Note: the PDK is modified. The flow below ran on ASAP7 with modified .lib files, in which the cells' delays, pin capacitances and power were randomly rescaled. The results are therefore not those of the original ASAP7. The other PDK files (.lef, .gds, wire RC) are unchanged.

[config.mk]
export PLATFORM = asap7
export DESIGN_NAME = mem_arbiter
export DESIGN_NICKNAME = d
export VERILOG_FILES = /design/src/rtl/mem_arbiter.sv
export SDC_FILE = /design/constraint.sdc
export NUM_CORES = 1
export LEC_CHECK = 0
export BUFFER_PORTS_ARGS = -buffer_cell BUFx2_ASAP7_75t_R
export CORE_ASPECT_RATIO = 1.1
export CORE_UTILIZATION = 35
export CORNER = TC
export DETAILED_ROUTE_END_ITERATION = 6
export MAX_ROUTING_LAYER = M5
export PLACE_DENSITY = 0.66
export SLEW_MARGIN = 10
export SYNTH_ARGS = -nofsm -noshare
export SYNTH_HDL_FRONTEND = slang
export SYNTH_SLANG_ARGS = --single-unit
export TC_NLDM_LIB_FILES = /design/modified/asap7sc7p5t_AO_RVT_TT_nldm_211120.lib /design/modified/asap7sc7p5t_INVBUF_RVT_TT_nldm_220122.lib /design/modified/asap7sc7p5t_OA_RVT_TT_nldm_211120.lib /design/modified/asap7sc7p5t_SIMPLE_RVT_TT_nldm_211120.lib /design/modified/asap7sc7p5t_SEQ_RVT_TT_nldm_220123.lib
[constraint.sdc]
# times in ps, capacitances in fF
create_clock -name clk -period 330 [get_ports clk]
set_input_delay 82.5 -clock clk [delete_from_list [all_inputs] [get_ports clk]]
set_output_delay 82.5 -clock clk [all_outputs]
set_load 1 [all_outputs]
[src/rtl/mem_arbiter.sv]
// Arbitrates one multi-cycle single-ported memory between fetch and data requesters.
// Define ARB_RR_EN for round-robin conflict resolution; otherwise data has fixed priority.
module mem_arbiter #(
  parameter int unsigned LATENCY = 4
) (
  input  logic        clk,
  input  logic        rst,
  input  logic        if_req,
  input  logic [15:0] if_addr,
  output logic        if_grant,
  output logic        if_valid,
  output logic [15:0] if_rdata,
  input  logic        d_req,
  input  logic        d_wr,
  input  logic [15:0] d_addr,
  input  logic [15:0] d_wdata,
  output logic        d_grant,
  output logic        d_valid,
  output logic [15:0] d_rdata,
  output logic        mem_en,
  output logic        mem_wr,
  output logic [15:0] mem_addr,
  output logic [15:0] mem_wdata,
  input  logic [15:0] mem_rdata,
  output logic        busy
);

  localparam int unsigned CW = (LATENCY > 1) ? $clog2(LATENCY) : 1;

  typedef enum logic [1:0] {
    IDLE  = 2'd0,
    ISSUE = 2'd1,
    WAIT  = 2'd2
  } state_t;

  state_t        state_q, state_d;
  logic [CW-1:0] cnt_q, cnt_d;
  logic          own_data_q, own_data_d;
  logic          cmd_wr_q, cmd_wr_d;
  logic [15:0]   cmd_addr_q, cmd_addr_d;
  logic [15:0]   cmd_wdata_q, cmd_wdata_d;
  logic [15:0]   if_rdata_q, if_rdata_d;
  logic [15:0]   d_rdata_q, d_rdata_d;
  logic          if_valid_q, if_valid_d;
  logic          d_valid_q, d_valid_d;
  logic          pick_data;

`ifdef ARB_RR_EN
  logic last_data_q, last_data_d;

  // On conflict the requester not served most recently wins.
  always_comb begin
    pick_data = d_req;
    if (d_req && if_req) pick_data = ~last_data_q;
  end
`else
  always_comb begin
    pick_data = d_req;
  end
`endif

  always_ff @(posedge clk) begin
    if (rst) begin
      state_q     <= IDLE;
      cnt_q       <= '0;
      own_data_q  <= 1'b1;
      cmd_wr_q    <= 1'b0;
      cmd_addr_q  <= '0;
      cmd_wdata_q <= '0;
      if_rdata_q  <= '0;
      d_rdata_q   <= '0;
      if_valid_q  <= 1'b0;
      d_valid_q   <= 1'b0;
`ifdef ARB_RR_EN
      last_data_q <= 1'b1;
`endif
    end else begin
      state_q     <= state_d;
      cnt_q       <= cnt_d;
      own_data_q  <= own_data_d;
      cmd_wr_q    <= cmd_wr_d;
      cmd_addr_q  <= cmd_addr_d;
      cmd_wdata_q <= cmd_wdata_d;
      if_rdata_q  <= if_rdata_d;
      d_rdata_q   <= d_rdata_d;
      if_valid_q  <= if_valid_d;
      d_valid_q   <= d_valid_d;
`ifdef ARB_RR_EN
      last_data_q <= last_data_d;
`endif
    end
  end

  always_comb begin
    state_d     = state_q;
    cnt_d       = cnt_q;
    own_data_d  = own_data_q;
    cmd_wr_d    = cmd_wr_q;
    cmd_addr_d  = cmd_addr_q;
    cmd_wdata_d = cmd_wdata_q;
    if_rdata_d  = if_rdata_q;
    d_rdata_d   = d_rdata_q;
    if_valid_d  = 1'b0;
    d_valid_d   = 1'b0;
`ifdef ARB_RR_EN
    last_data_d = last_data_q;
`endif
    case (state_q)
      IDLE: begin
        if (if_req || d_req) begin
          own_data_d = pick_data;
          if (pick_data) begin
            cmd_addr_d  = d_addr;
            cmd_wr_d    = d_wr;
            cmd_wdata_d = d_wdata;
          end else begin
            cmd_addr_d  = if_addr;
            cmd_wr_d    = 1'b0;
          end
          state_d = ISSUE;
        end
      end
      ISSUE: begin
        cnt_d   = CW'(LATENCY - 1);
        state_d = WAIT;
`ifdef ARB_RR_EN
        last_data_d = own_data_q;
`endif
      end
      WAIT: begin
        if (cnt_q == '0) begin
          state_d = IDLE;
          if (own_data_q) begin
            d_valid_d = 1'b1;
            if (!cmd_wr_q) d_rdata_d = mem_rdata;
          end else begin
            if_valid_d = 1'b1;
            if_rdata_d = mem_rdata;
          end
        end else begin
          cnt_d = cnt_q - CW'(1);
        end
      end
      default: state_d = IDLE;
    endcase
  end

  assign if_grant  = (state_q == ISSUE) && !own_data_q;
  assign d_grant   = (state_q == ISSUE) && own_data_q;
  assign mem_en    = (state_q == ISSUE);
  assign mem_wr    = cmd_wr_q;
  assign mem_addr  = cmd_addr_q;
  assign mem_wdata = cmd_wdata_q;
  assign if_valid  = if_valid_q;
  assign d_valid   = d_valid_q;
  assign if_rdata  = if_rdata_q;
  assign d_rdata   = d_rdata_q;
  assign busy      = (state_q != IDLE);

endmodule

[asap7_excerpts/config.mk]
# Some lines of asap7/config.mk
# A value set with ?= is a default, which the design's own settings replace.
export DONT_USE_CELLS          = *x1p*_ASAP7* *xp*_ASAP7*
export DONT_USE_CELLS          += SDF* ICG*
export MIN_ROUTING_LAYER       ?= M2
export MIN_CLK_ROUTING_LAYER   ?= M4
export MAX_ROUTING_LAYER       ?= M7
[asap7_excerpts/tech.lef]
# Some lines of asap7/lef/asap7_tech_1x_201209.lef
LAYER M1
  TYPE ROUTING ;
  DIRECTION VERTICAL ;
  PITCH 0.036 ;
  WIDTH 0.018 ;
END M1
LAYER M2
  TYPE ROUTING ;
  DIRECTION HORIZONTAL ;
  WIDTH 0.018 ;
  PITCH 0.045 0.036 ;
END M2
LAYER M3
  TYPE ROUTING ;
  DIRECTION VERTICAL ;
  PITCH 0.036 ;
  WIDTH 0.018 ;
END M3
LAYER M4
  TYPE ROUTING ;
  DIRECTION HORIZONTAL ;
  PITCH 0.048 ;
  WIDTH 0.024 ;
END M4
LAYER M5
  TYPE ROUTING ;
  DIRECTION VERTICAL ;
  PITCH 0.048 ;
  WIDTH 0.024 ;
END M5
LAYER M6
  TYPE ROUTING ;
  DIRECTION HORIZONTAL ;
  PITCH 0.064 ;
  WIDTH 0.032 ;
END M6
LAYER M7
  TYPE ROUTING ;
  DIRECTION VERTICAL ;
  PITCH 0.064 ;
  WIDTH 0.032 ;
  TYPE ROUTING ;
  DIRECTION VERTICAL ;
END M7
# Some lines of asap7/lef/asap7sc7p5t_28_R_1x_220121a.lef
SITE asap7sc7p5t
  CLASS CORE ;
  SIZE 0.054 BY 0.270 ;
END asap7sc7p5t
[asap7_excerpts/setRC.tcl]
# Some lines of asap7/setRC.tcl
# kohm/um and fF/um, for estimates until the routed wires are extracted.
set_layer_rc -layer M2 -resistance 4.62311E-02 -capacitance 1.84542E-01
set_layer_rc -layer M3 -resistance 3.63251E-02 -capacitance 1.53955E-01
set_layer_rc -layer M4 -resistance 2.03083E-02 -capacitance 1.89434E-01
set_layer_rc -layer M5 -resistance 1.93005E-02 -capacitance 1.71593E-01
set_layer_rc -layer M6 -resistance 1.18619E-02 -capacitance 1.76146E-01
set_layer_rc -layer M7 -resistance 1.25311E-02 -capacitance 1.47030E-01
set_wire_rc -signal -resistance 3.23151E-02 -capacitance 1.73323E-01
set_wire_rc -clock -resistance 5.13971E-02 -capacitance 1.44549E-01
[asap7_excerpts/modified/cells.lib]
/* modified .lib: these are not the original PDK's values */
/* An excerpt, not the whole library; the values are the modified ones that the flow read. It holds,
   for a selection of cell families, the type with the most instances after synthesis. Some cells of
   the worst setup path after synthesis are included. Some of that path's arcs have their delay
   table, with only the index points near the path's slews and loads. The other tables are samples,
   cut to their first index points. Units and nominal conditions, the same in each file, are given
   once. Everything else is left out. */
/* /design/modified/asap7sc7p5t_AO_RVT_TT_nldm_211120.lib (modified) */
library (asap7sc7p5t_AO_RVT_TT_nldm_211120) {
  delay_model : table_lookup;
  capacitive_load_unit (1,ff);
  leakage_power_unit : "1pW";
  time_unit : "1ps";
  voltage_unit : "1V";
  input_threshold_pct_fall : 50;
  input_threshold_pct_rise : 50;
  nom_voltage : 0.7;
  output_threshold_pct_fall : 50;
  output_threshold_pct_rise : 50;
  slew_lower_threshold_pct_fall : 10;
  slew_lower_threshold_pct_rise : 10;
  slew_upper_threshold_pct_fall : 90;
  slew_upper_threshold_pct_rise : 90;
  lu_table_template (delay_template_7x7_x1) {
    variable_1 : input_net_transition;
    variable_2 : total_output_net_capacitance;
  }
  cell (AOI221x1_ASAP7_75t_R) {
    area : 0.20412;
    leakage_power () {
      value : 238.123;
    }
    pin (Y) {
      direction : output;
      function : "(!A1 * !B1 * !C) + (!A1 * !B2 * !C) + (!A2 * !B1 * !C) + (!A2 * !B2 * !C)";
      max_capacitance : 46.08;
      timing () {
        related_pin : "A1";
        timing_sense : negative_unate;
        timing_type : combinational;
        cell_rise (delay_template_7x7_x1) {
          index_1 ("5, 10");
          index_2 ("0.72, 1.44, 2.88");
          values ( \
            "17.964, 23.3515, 33.9946", \
            "19.6167, 25.0488, 35.7356" \
          );
        }
      }
    }
    pin (A1) {
      direction : input;
      capacitance : 0.8911;
    }
    pin (A2) {
      direction : input;
      capacitance : 0.843817;
    }
    pin (B1) {
      direction : input;
      capacitance : 0.89078;
    }
    pin (B2) {
      direction : input;
      capacitance : 0.849516;
    }
    pin (C) {
      direction : input;
      capacitance : 0.877947;
    }
  }
}
/* /design/modified/asap7sc7p5t_INVBUF_RVT_TT_nldm_220122.lib (modified) */
library (asap7sc7p5t_INVBUF_RVT_TT_nldm_211120) {
  lu_table_template (delay_template_7x7_x1) {
    variable_1 : input_net_transition;
    variable_2 : total_output_net_capacitance;
  }
  power_lut_template (power_template_7x7_x1) {
    variable_1 : input_transition_time;
    variable_2 : total_output_net_capacitance;
  }
  cell (BUFx2_ASAP7_75t_R) {
    area : 0.0729;
    leakage_power () {
      value : 361.529;
    }
    pin (Y) {
      direction : output;
      function : "A";
      max_capacitance : 92.16;
      timing () {
        related_pin : "A";
        timing_sense : positive_unate;
        timing_type : combinational;
        cell_rise (delay_template_7x7_x1) {
          index_1 ("10, 20, 40, 80, 160");
          index_2 ("1.44, 2.88, 5.76");
          values ( \
            "24.809, 29.1125, 37.179", \
            "29.0921, 33.4246, 41.311", \
            "36.1941, 40.6624, 48.631", \
            "45.8179, 50.4193, 58.4457", \
            "58.4915, 63.4954, 71.6532" \
          );
        }
      }
    }
    pin (A) {
      direction : input;
      capacitance : 0.55565;
    }
  }
  cell (INVx1_ASAP7_75t_R) {
    area : 0.04374;
    leakage_power () {
      value : 139.152;
    }
    pin (Y) {
      direction : output;
      function : "!A";
      max_capacitance : 46.08;
      internal_power () {
        related_pin : "A";
        rise_power (power_template_7x7_x1) {
          index_1 ("5, 10, 20");
          index_2 ("0.72, 1.44");
          values ( \
            "0.204248, 0.209592", \
            "0.195278, 0.20032", \
            "0.192133, 0.19532" \
          );
        }
      }
    }
    pin (A) {
      direction : input;
      capacitance : 0.452547;
    }
  }
  cell (INVx2_ASAP7_75t_R) {
    area : 0.05832;
    pin (Y) {
      direction : output;
      function : "!A";
      max_capacitance : 92.16;
      timing () {
        related_pin : "A";
        timing_sense : negative_unate;
        timing_type : combinational;
        cell_rise (delay_template_7x7_x1) {
          index_1 ("40, 80");
          index_2 ("1.44, 2.88, 5.76");
          values ( \
            "27.8048, 37.5561, 52.0069", \
            "37.4466, 50.9437, 71.2476" \
          );
        }
      }
    }
    pin (A) {
      direction : input;
      capacitance : 0.870751;
    }
  }
}
/* /design/modified/asap7sc7p5t_OA_RVT_TT_nldm_211120.lib (modified) */
library (asap7sc7p5t_OA_RVT_TT_nldm_211120) {
  lu_table_template (delay_template_7x7_x1) {
    variable_1 : input_net_transition;
    variable_2 : total_output_net_capacitance;
  }
  power_lut_template (power_template_7x7_x1) {
    variable_1 : input_transition_time;
    variable_2 : total_output_net_capacitance;
  }
  cell (OA211x2_ASAP7_75t_R) {
    area : 0.11664;
    leakage_power () {
      value : 440.48;
    }
    pin (Y) {
      direction : output;
      function : "(A1 * B * C) + (A2 * B * C)";
      max_capacitance : 92.16;
      timing () {
        related_pin : "A2";
        timing_sense : positive_unate;
        timing_type : combinational;
        cell_rise (delay_template_7x7_x1) {
          index_1 ("10, 20, 40");
          index_2 ("1.44, 2.88");
          values ( \
            "46.8819, 54.0816", \
            "52.1836, 59.4375", \
            "61.9583, 69.1149" \
          );
        }
      }
      internal_power () {
        related_pin : "C";
        when : "(!A1 * A2 * B)";
        rise_power (power_template_7x7_x1) {
          index_1 ("5, 10, 20");
          index_2 ("1.44, 2.88, 5.76");
          values ( \
            "0.167855, 0.173368, 0.180413", \
            "0.166097, 0.171735, 0.179263", \
            "0.164845, 0.17005, 0.177126" \
          );
        }
      }
    }
    pin (A1) {
      direction : input;
      capacitance : 0.449045;
    }
    pin (A2) {
      direction : input;
      capacitance : 0.475555;
    }
    pin (B) {
      direction : input;
      capacitance : 0.362307;
    }
    pin (C) {
      direction : input;
      capacitance : 0.372098;
    }
  }
}
/* /design/modified/asap7sc7p5t_SIMPLE_RVT_TT_nldm_211120.lib (modified) */
library (asap7sc7p5t_SIMPLE_RVT_TT_nldm_211120) {
  lu_table_template (delay_template_7x7_x1) {
    variable_1 : input_net_transition;
    variable_2 : total_output_net_capacitance;
  }
  cell (AND4x1_ASAP7_75t_R) {
    area : 0.10206;
    leakage_power () {
      value : 148.326;
    }
    pin (Y) {
      direction : output;
      function : "(A * B * C * D)";
      max_capacitance : 46.08;
    }
    pin (A) {
      direction : input;
      capacitance : 0.600566;
    }
    pin (B) {
      direction : input;
      capacitance : 0.558046;
    }
    pin (C) {
      direction : input;
      capacitance : 0.554797;
    }
    pin (D) {
      direction : input;
      capacitance : 0.573457;
    }
  }
  cell (AND5x1_ASAP7_75t_R) {
    area : 0.11664;
    pin (Y) {
      direction : output;
      function : "(A * B * C * D * E)";
      max_capacitance : 368.64;
      timing () {
        related_pin : "D";
        timing_sense : positive_unate;
        timing_type : combinational;
        cell_rise (delay_template_7x7_x1) {
          index_1 ("20, 40, 80");
          index_2 ("5.76, 11.52");
          values ( \
            "73.1295, 100.437", \
            "76.6992, 104.004", \
            "82.4621, 109.932" \
          );
        }
      }
    }
    pin (A) {
      direction : input;
      capacitance : 0.520609;
    }
    pin (B) {
      direction : input;
      capacitance : 0.472339;
    }
    pin (C) {
      direction : input;
      capacitance : 0.471401;
    }
    pin (D) {
      direction : input;
      capacitance : 0.472855;
    }
    pin (E) {
      direction : input;
      capacitance : 0.510074;
    }
  }
  cell (MAJx2_ASAP7_75t_R) {
    area : 0.13122;
    leakage_power () {
      value : 580.091;
    }
    pin (Y) {
      direction : output;
      function : "(A * B) + (A * C) + (B * C)";
      max_capacitance : 92.16;
      timing () {
        related_pin : "A";
        timing_sense : positive_unate;
        timing_type : combinational;
        cell_rise (delay_template_7x7_x1) {
          index_1 ("5, 10");
          index_2 ("1.44, 2.88");
          values ( \
            "36.6349, 43.1357", \
            "39.1287, 45.6165" \
          );
        }
      }
    }
    pin (A) {
      direction : input;
      capacitance : 0.484071;
    }
    pin (B) {
      direction : input;
      capacitance : 0.913445;
    }
    pin (C) {
      direction : input;
      capacitance : 0.776798;
    }
  }
  cell (NAND2x1_ASAP7_75t_R) {
    area : 0.08748;
    leakage_power () {
      value : 180.646;
    }
    pin (Y) {
      direction : output;
      function : "(!A) + (!B)";
      max_capacitance : 46.08;
      timing () {
        related_pin : "A";
        timing_sense : negative_unate;
        timing_type : combinational;
        cell_rise (delay_template_7x7_x1) {
          index_1 ("5, 10, 20");
          index_2 ("0.72, 1.44");
          values ( \
            "15.4619, 19.8785", \
            "18.0178, 22.5795", \
            "23.4685, 27.9442" \
          );
        }
      }
    }
    pin (A) {
      direction : input;
      capacitance : 1.01989;
    }
    pin (B) {
      direction : input;
      capacitance : 1.02004;
    }
  }
  cell (OR5x1_ASAP7_75t_R) {
    area : 0.11664;
    leakage_power () {
      value : 153.644;
    }
    pin (Y) {
      direction : output;
      function : "(A) + (B) + (C) + (D) + (E)";
      max_capacitance : 46.08;
      timing () {
        related_pin : "A";
        timing_sense : positive_unate;
        timing_type : combinational;
        cell_rise (delay_template_7x7_x1) {
          index_1 ("5, 10, 20");
          index_2 ("0.72, 1.44, 2.88");
          values ( \
            "21.0075, 25.1181, 32.6674", \
            "23.2066, 27.2847, 34.8118", \
            "27.4098, 31.4574, 38.957" \
          );
        }
      }
    }
    pin (A) {
      direction : input;
      capacitance : 0.371996;
    }
    pin (B) {
      direction : input;
      capacitance : 0.33816;
    }
    pin (C) {
      direction : input;
      capacitance : 0.336964;
    }
    pin (D) {
      direction : input;
      capacitance : 0.337418;
    }
    pin (E) {
      direction : input;
      capacitance : 0.36428;
    }
  }
}
/* /design/modified/asap7sc7p5t_SEQ_RVT_TT_nldm_220123.lib (modified) */
library (asap7sc7p5t_SEQ_RVT_TT_nldm_220123) {
  lu_table_template (delay_template_7x7) {
    variable_1 : input_net_transition;
    variable_2 : total_output_net_capacitance;
  }
  power_lut_template (passive_power_template_7x1) {
    variable_1 : input_transition_time;
  }
  cell (DFFHQNx1_ASAP7_75t_R) {
    area : 0.2916;
    leakage_power () {
      value : 314.74;
    }
    pin (QN) {
      direction : output;
      function : "IQN";
      max_capacitance : 46.08;
      timing () {
        related_pin : "CLK";
        timing_sense : non_unate;
        timing_type : rising_edge;
        cell_fall (delay_template_7x7) {
          index_1 ("5, 10");
          index_2 ("2.88, 5.76");
          values ( \
            "64.2499, 77.7946", \
            "66.1446, 79.6897" \
          );
        }
      }
    }
    pin (CLK) {
      direction : input;
      capacitance : 0.469989;
      internal_power () {
        when : "(!D * !QN)";
        fall_power (passive_power_template_7x1) {
          index_1 ("5, 10, 20");
          values ( \
            "0.958308, 0.952576, 0.942725" \
          );
        }
      }
    }
    pin (D) {
      direction : input;
      capacitance : 0.553234;
    }
    ff (IQN,IQNN) {
      clocked_on : "CLK";
      next_state : "!D";
    }
  }
}
The following results are with the modified .lib, not the original.
# ---- Yosys cells after proc, flatten, opt, wreduce, memory -nomap -nowiden
# Index checks and enable logic that the tools add are counted.
dict set report op_classes {
  addsub 1
  n_eq_ne 5
  n_mux 9
  n_bitwise 4
  reduce_logical 15
}
# op count
set op_table {}
lappend op_table {{16-bit 2-to-1 mux} 1}
lappend op_table {{2-bit 2-to-1 mux} 3}
lappend op_table {{2-bit != test (second input constant)} 3}
lappend op_table {{2-bit one-hot mux with 3 select lines} 1}
lappend op_table {{2-bit AND reduction} 3}
lappend op_table {{3-bit AND reduction} 2}
lappend op_table {{2-bit logical NOT} 2}
lappend op_table {{1-bit NOT} 4}
lappend op_table {{2-bit one-hot mux with 2 select lines} 1}
lappend op_table {{4-bit AND reduction} 1}
lappend op_table {{2-bit nonzero test} 2}
lappend op_table {{1-bit 2-to-1 mux} 3}
lappend op_table {{3-bit OR reduction} 1}
lappend op_table {{2-bit by 1-bit == test with 1-bit output (second input constant)} 1}
lappend op_table {{2-bit == test (second input constant)} 1}
lappend op_table {{1-bit logical AND} 2}
lappend op_table {{2-bit by 1-bit subtractor with 2-bit output (second input constant)} 1}
lappend op_table {{1-bit logical NOT} 1}
lappend op_table {{1-bit logical OR} 1}
dict set report word_totals {
  ff_bits 72
  input_bits 69
  out_inout_bits 71
}

# ---- Logic depth before layout (Yosys ltp)
dict set report logic_depth {
  ltp_word 3
  mapped_depth 6
  ltp_nobuf 3
}

# ---- Least setup slack after synthesis
# Ideal clock, no wire load.
dict set report synth_path {
  path_kind {reg-to-reg}
  start {reg state_q[1]}
  end {reg if_rdata_q[0], in the netlist if_rdata[0]}
  arrival_ps 317.3
  required_ps 309.3
  setup_slack_ps -8.0
  stages_incl_launch_ff 6
  synth_period_minus_slack_ps 338.0
  path_cell_list {DFFHQNx1 -> INVx2 -> AND5x1 -> BUFx2 -> OA211x2 -> BUFx2}
}
dict set report synth_via {
  elab_chain_len 2
}
# item line_no
set synth_rtl {}
lappend synth_rtl {{start: declaration} 36} ;# state_t state_q, state_d;
lappend synth_rtl {{start signal: assignment} 78} ;# state_q <= state_d;
lappend synth_rtl {{2-bit == test} 108} ;# case (state_q)
lappend synth_rtl {{3-bit AND reduction (no source line)} n/a}
lappend synth_rtl {{end signal: assignment} 84} ;# if_rdata_q <= if_rdata_d;
lappend synth_rtl {{end: declaration} 42} ;# logic [15:0] if_rdata_q, if_rdata_d;
# No other way between the ends.
# A chain may end at the register's enable or synchronous reset.

# ---- Final worst setup path
dict set report layout_path {
  start {reg state_q[1]}
  end {reg cmd_addr_q[1], in the netlist mem_addr[1]}
}
dict set report layout_via {
  elab_chain_len 2
}
# item line_no
set layout_rtl {}
lappend layout_rtl {{2-bit logical NOT} 108}
lappend layout_rtl {{2-bit AND reduction (no source line)} n/a}
lappend layout_rtl {{end signal: assignment} 82} ;# cmd_addr_q <= cmd_addr_d;
lappend layout_rtl {{end: declaration} 40} ;# logic [15:0] cmd_addr_q, cmd_addr_d;
# No other way between the ends.

# ---- The excerpt's cells in the synthesized netlist
# cell count area_um2
set synth_cells_by_type {}
lappend synth_cells_by_type {INVx1 107 4.680}
lappend synth_cells_by_type {DFFHQNx1 72 20.995}
lappend synth_cells_by_type {BUFx2 60 4.374}
lappend synth_cells_by_type {OA211x2 50 5.832}
lappend synth_cells_by_type {OR5x1 18 2.100}
lappend synth_cells_by_type {NAND2x1 18 1.575}
lappend synth_cells_by_type {AOI221x1 17 3.470}
lappend synth_cells_by_type {AND4x1 16 1.633}
lappend synth_cells_by_type {MAJx2 1 0.131}
lappend synth_cells_by_type {AND5x1 1 0.117}
lappend synth_cells_by_type {INVx2 1 0.058}
lappend synth_cells_by_type {{types not in the excerpt (14)} 55 6.576}
lappend synth_cells_by_type {total 416 51.540}

# ---- Slew, load and delay along the worst setup path after synthesis
# Ideal clock, no wire load.
dict set report synth_path_start {
  path_kind {reg-to-reg}
  launch_clock_arrival_ps 0.0
}
# cell pins edge_in_out input_slew_ps fanout output_load_fF cell_delay_ps out_arrival_ps
set synth_path_arcs {}
lappend synth_path_arcs {DFFHQNx1 {CLK -> QN} {rise -> fall} 0.0 9 5.27 73.6 73.6}
lappend synth_path_arcs {INVx2 {A -> Y} {fall -> rise} 54.6 6 3.34 45.1 118.7}
lappend synth_path_arcs {AND5x1 {D -> Y} {rise -> rise} 52.2 8 3.88 69.5 188.3}
lappend synth_path_arcs {BUFx2 {A -> Y} {rise -> rise} 50.7 10 4.81 48.6 236.9}
lappend synth_path_arcs {OA211x2 {A2 -> Y} {rise -> rise} 33.8 1 0.56 54.5 291.4}
lappend synth_path_arcs {BUFx2 {A -> Y} {rise -> rise} 18.8 1 0.55 25.9 317.3}
dict set report synth_capture {
  arrival_ps 317.3
  required_ps 309.3
  setup_slack_ps -8.0
}

The following results are with the modified .lib, not the original.
==> results.sh <==
export IMPL_status="finished, violations left"
export IMPL_violations="setup timing"
export IMPL_crit_path_max_fanout=17
export IMPL_clk_latency_ps=86
export IMPL_yosys_warnings=1
export IMPL_fin_hold_ws_ps=42.6
export IMPL_fillers=731
export IMPL_postCtsHoldBufs=0
export IMPL_wirelength_mm=1.16
export IMPL_max_freq_mhz=2880
export IMPL_synth_ff_type="DFFHQNx1"
export IMPL_yosys_top_cells_count="107 x INVx1, 72 x DFFHQNx1, 60 x BUFx2"
export IMPL_crit_required_ps=398
export IMPL_hold_path_class="primary input to flip-flop"
export IMPL_rows=46
export IMPL_cts_sinks=72
export IMPL_htreeDepth=3
export IMPL_async_reset_ff_share_pct=0
export IMPL_clockBufferDepth=2
export IMPL_min_path_cells=2
export IMPL_fin_area_sq_um=65.1
export IMPL_via_count=3912
export IMPL_slew_headroom_pct=72.6
export IMPL_cts_tree="built"
export IMPL_root_buffer="BUFx4"
export IMPL_dr_pass1_iters=4
export IMPL_syn_inst=416
export IMPL_grt_setup_unrepaired="true"
export IMPL_drive_above_1_share_pct=49.6
export IMPL_ys_ff_latch=72
export IMPL_ys_seq_area_share_pct=40.7
export IMPL_setup_viol=20
export IMPL_synth_top_area_share_pct=40.7
export IMPL_p_per_area_nw_per_um2=12700
export IMPL_postRouteAntennaNets=0
export IMPL_fin_skew_ps=5.92
export IMPL_yosysMostFrequentCell="INVx1"
export IMPL_end_kind="flip-flop"
export IMPL_synth_area_leaders="DFFHQNx1 41%, OA211x2 11%, INVx1 9.1%, BUFx2 8.5%, AOI221x1 6.7%"
export IMPL_grt_pass1_wl_mm=1.81
export IMPL_core_region_area_sq_um=143
export IMPL_arrival_ps=415
export IMPL_slew_violations=0
export IMPL_drc=0
export IMPL_seq_area_sq_um=21.0
export IMPL_track_usage_pct=9.36
export IMPL_drv_cap=0
export IMPL_min_period_ps=347
export IMPL_reg2regPathDepth=4
export IMPL_grt_ovfl_total=0
export IMPL_gp_congestion=0.588
export IMPL_grt_pass1_vias=3804
export IMPL_initialDrtViolationCount=55
export IMPL_final_hold_viol_count=0
export IMPL_die_x_um=13.6
export IMPL_dieArea_sq_um=200
export IMPL_syn_num_nets=485
export IMPL_hp_start="rst"
export IMPL_setup_slack_ps=-17.0
export IMPL_path_clk_slew_ps=32
export IMPL_cp_start_kind="flip-flop"
export IMPL_placed_area_sq_um=61.4
export IMPL_wl_per_cell_um=1.85
export IMPL_cts_buffers=9
export IMPL_path_class="flip-flop to flip-flop"
export IMPL_final_nets=598
export IMPL_p_leak_nw=124
export IMPL_crit_start="state_q[1]"
export IMPL_finalPower_mw=0.830
export IMPL_timing_rr_start="state_q[1]"
export IMPL_grt_max_degree=36
export IMPL_ios=140
export IMPL_die_h_um=14.7
export IMPL_area_growth_pct=26.3
export IMPL_multiInputGateArea_sq_um=21.2
export IMPL_worstMarginPinSlew_ps=87.8
export IMPL_syn_area_sq_um=51.5
export IMPL_start_util_pct=36.1
export IMPL_finalSetupTns_ps=-279
export IMPL_avgSynthCellArea_sq_um=0.124
export IMPL_yosysTopAreaCell="DFFHQNx1"
export IMPL_period_share_pct=105
export IMPL_avgViaCountPerCell=6.25
export IMPL_ys_types=25
export IMPL_dp_hpwl_um=891
export IMPL_ir_worst_vdd_mv=2.44
export IMPL_diodes=0
export IMPL_io_buffers=139
[path summary, 6_finish.rpt]
check | to | slack [ps]
worst max-delay path | mem_addr[1] | -17
worst min-delay path | own_data_q | 43
worst max register to register | mem_addr[1] | -17
worst min register to register | mem_addr[4] | 67
[layout make-up]
class	count	share of cell area (%)
clock buffer	12	2.67
multi-input combinational	171	32.5
timing repair buffer	167	20.1
clock inverter	4	0.784
tap	92	4.12
inverter	108	7.53
sequential	72	32.3
[repair_timing]
item	in CTS	in global routing
pin swaps	2	0
resized for setup	16	3
gates cloned	1	0
setup buffers	8	0
endpoints found under the hold margin	0	0
setup endpoints to repair	20	36
[power breakdown]
group | internal [mW] | switching (mW)
Sequential | 0.476 | 0.0108
Clock | 0.103 | 0.0944
Combinational | 0.0756 | 0.0697
[per-stage QoR]
step           worst slack (ps)  instances  util [%]
5_1_grt                   -31.2        626      45.6
3_3_place_gp              -7.98        601      43.0
2_1_floorplan             0.602        416         -
3_5_place_dp              -10.8        601      43.0
4_1_cts                   -20.3        626      45.4
6_report                  -17.0        626      45.6
[registers in the layout, indices dropped and copies added (netlist names), 2 cells and up]
register / count
mem_wdata: 16
if_rdata: 16
mem_addr: 16
state_q: 2
d_rdata: 16
cnt_q: 2
[critical path, stage by stage (launching register included)]
cell	delay (ps)
DFFHQNx2	76
BUFx6f	31
OA211x2	93
OA211x2	103
AOI211x1	22
[kinds of logic after synthesis]
kind of cell    share of synthesized area [%]
fa+ha+maj                               0.255
buf+inv                                  18.8
compound gates                           24.8
flops                                    40.7
simple gates                             15.5
[cells in the final DEF, fill, tap and decap left out, drive strengths merged]
cell     instances
NAND2           18
AND3             4
AOI221          17
AND5             1
OR2             16
OAI22            1
OR3              1
AO21             1
OAI21            1
DFFHQN          72
AOI211          16
OR5             18
CKINVDC          1
INV            111
AOI21            1
AND2             5
OA21             2
BUF            179
OA211           50
MAJ              1
NAND3            1
AND4            17
[layer usage]
layer  vias to the layer above  global-route usage (%)  wire, um  share of wire [%]
M2                        1953                    14.9       429                 37
M6                           0                       -         0                  0
M4                          88                    3.58       130                 11
M7                           -                       -         0                  0
M3                         279                    13.0       513                 44
M5                           0                    4.11        83                7.2
M1                        1592                       -         -                  -
(Power assumes the default switching activity.)
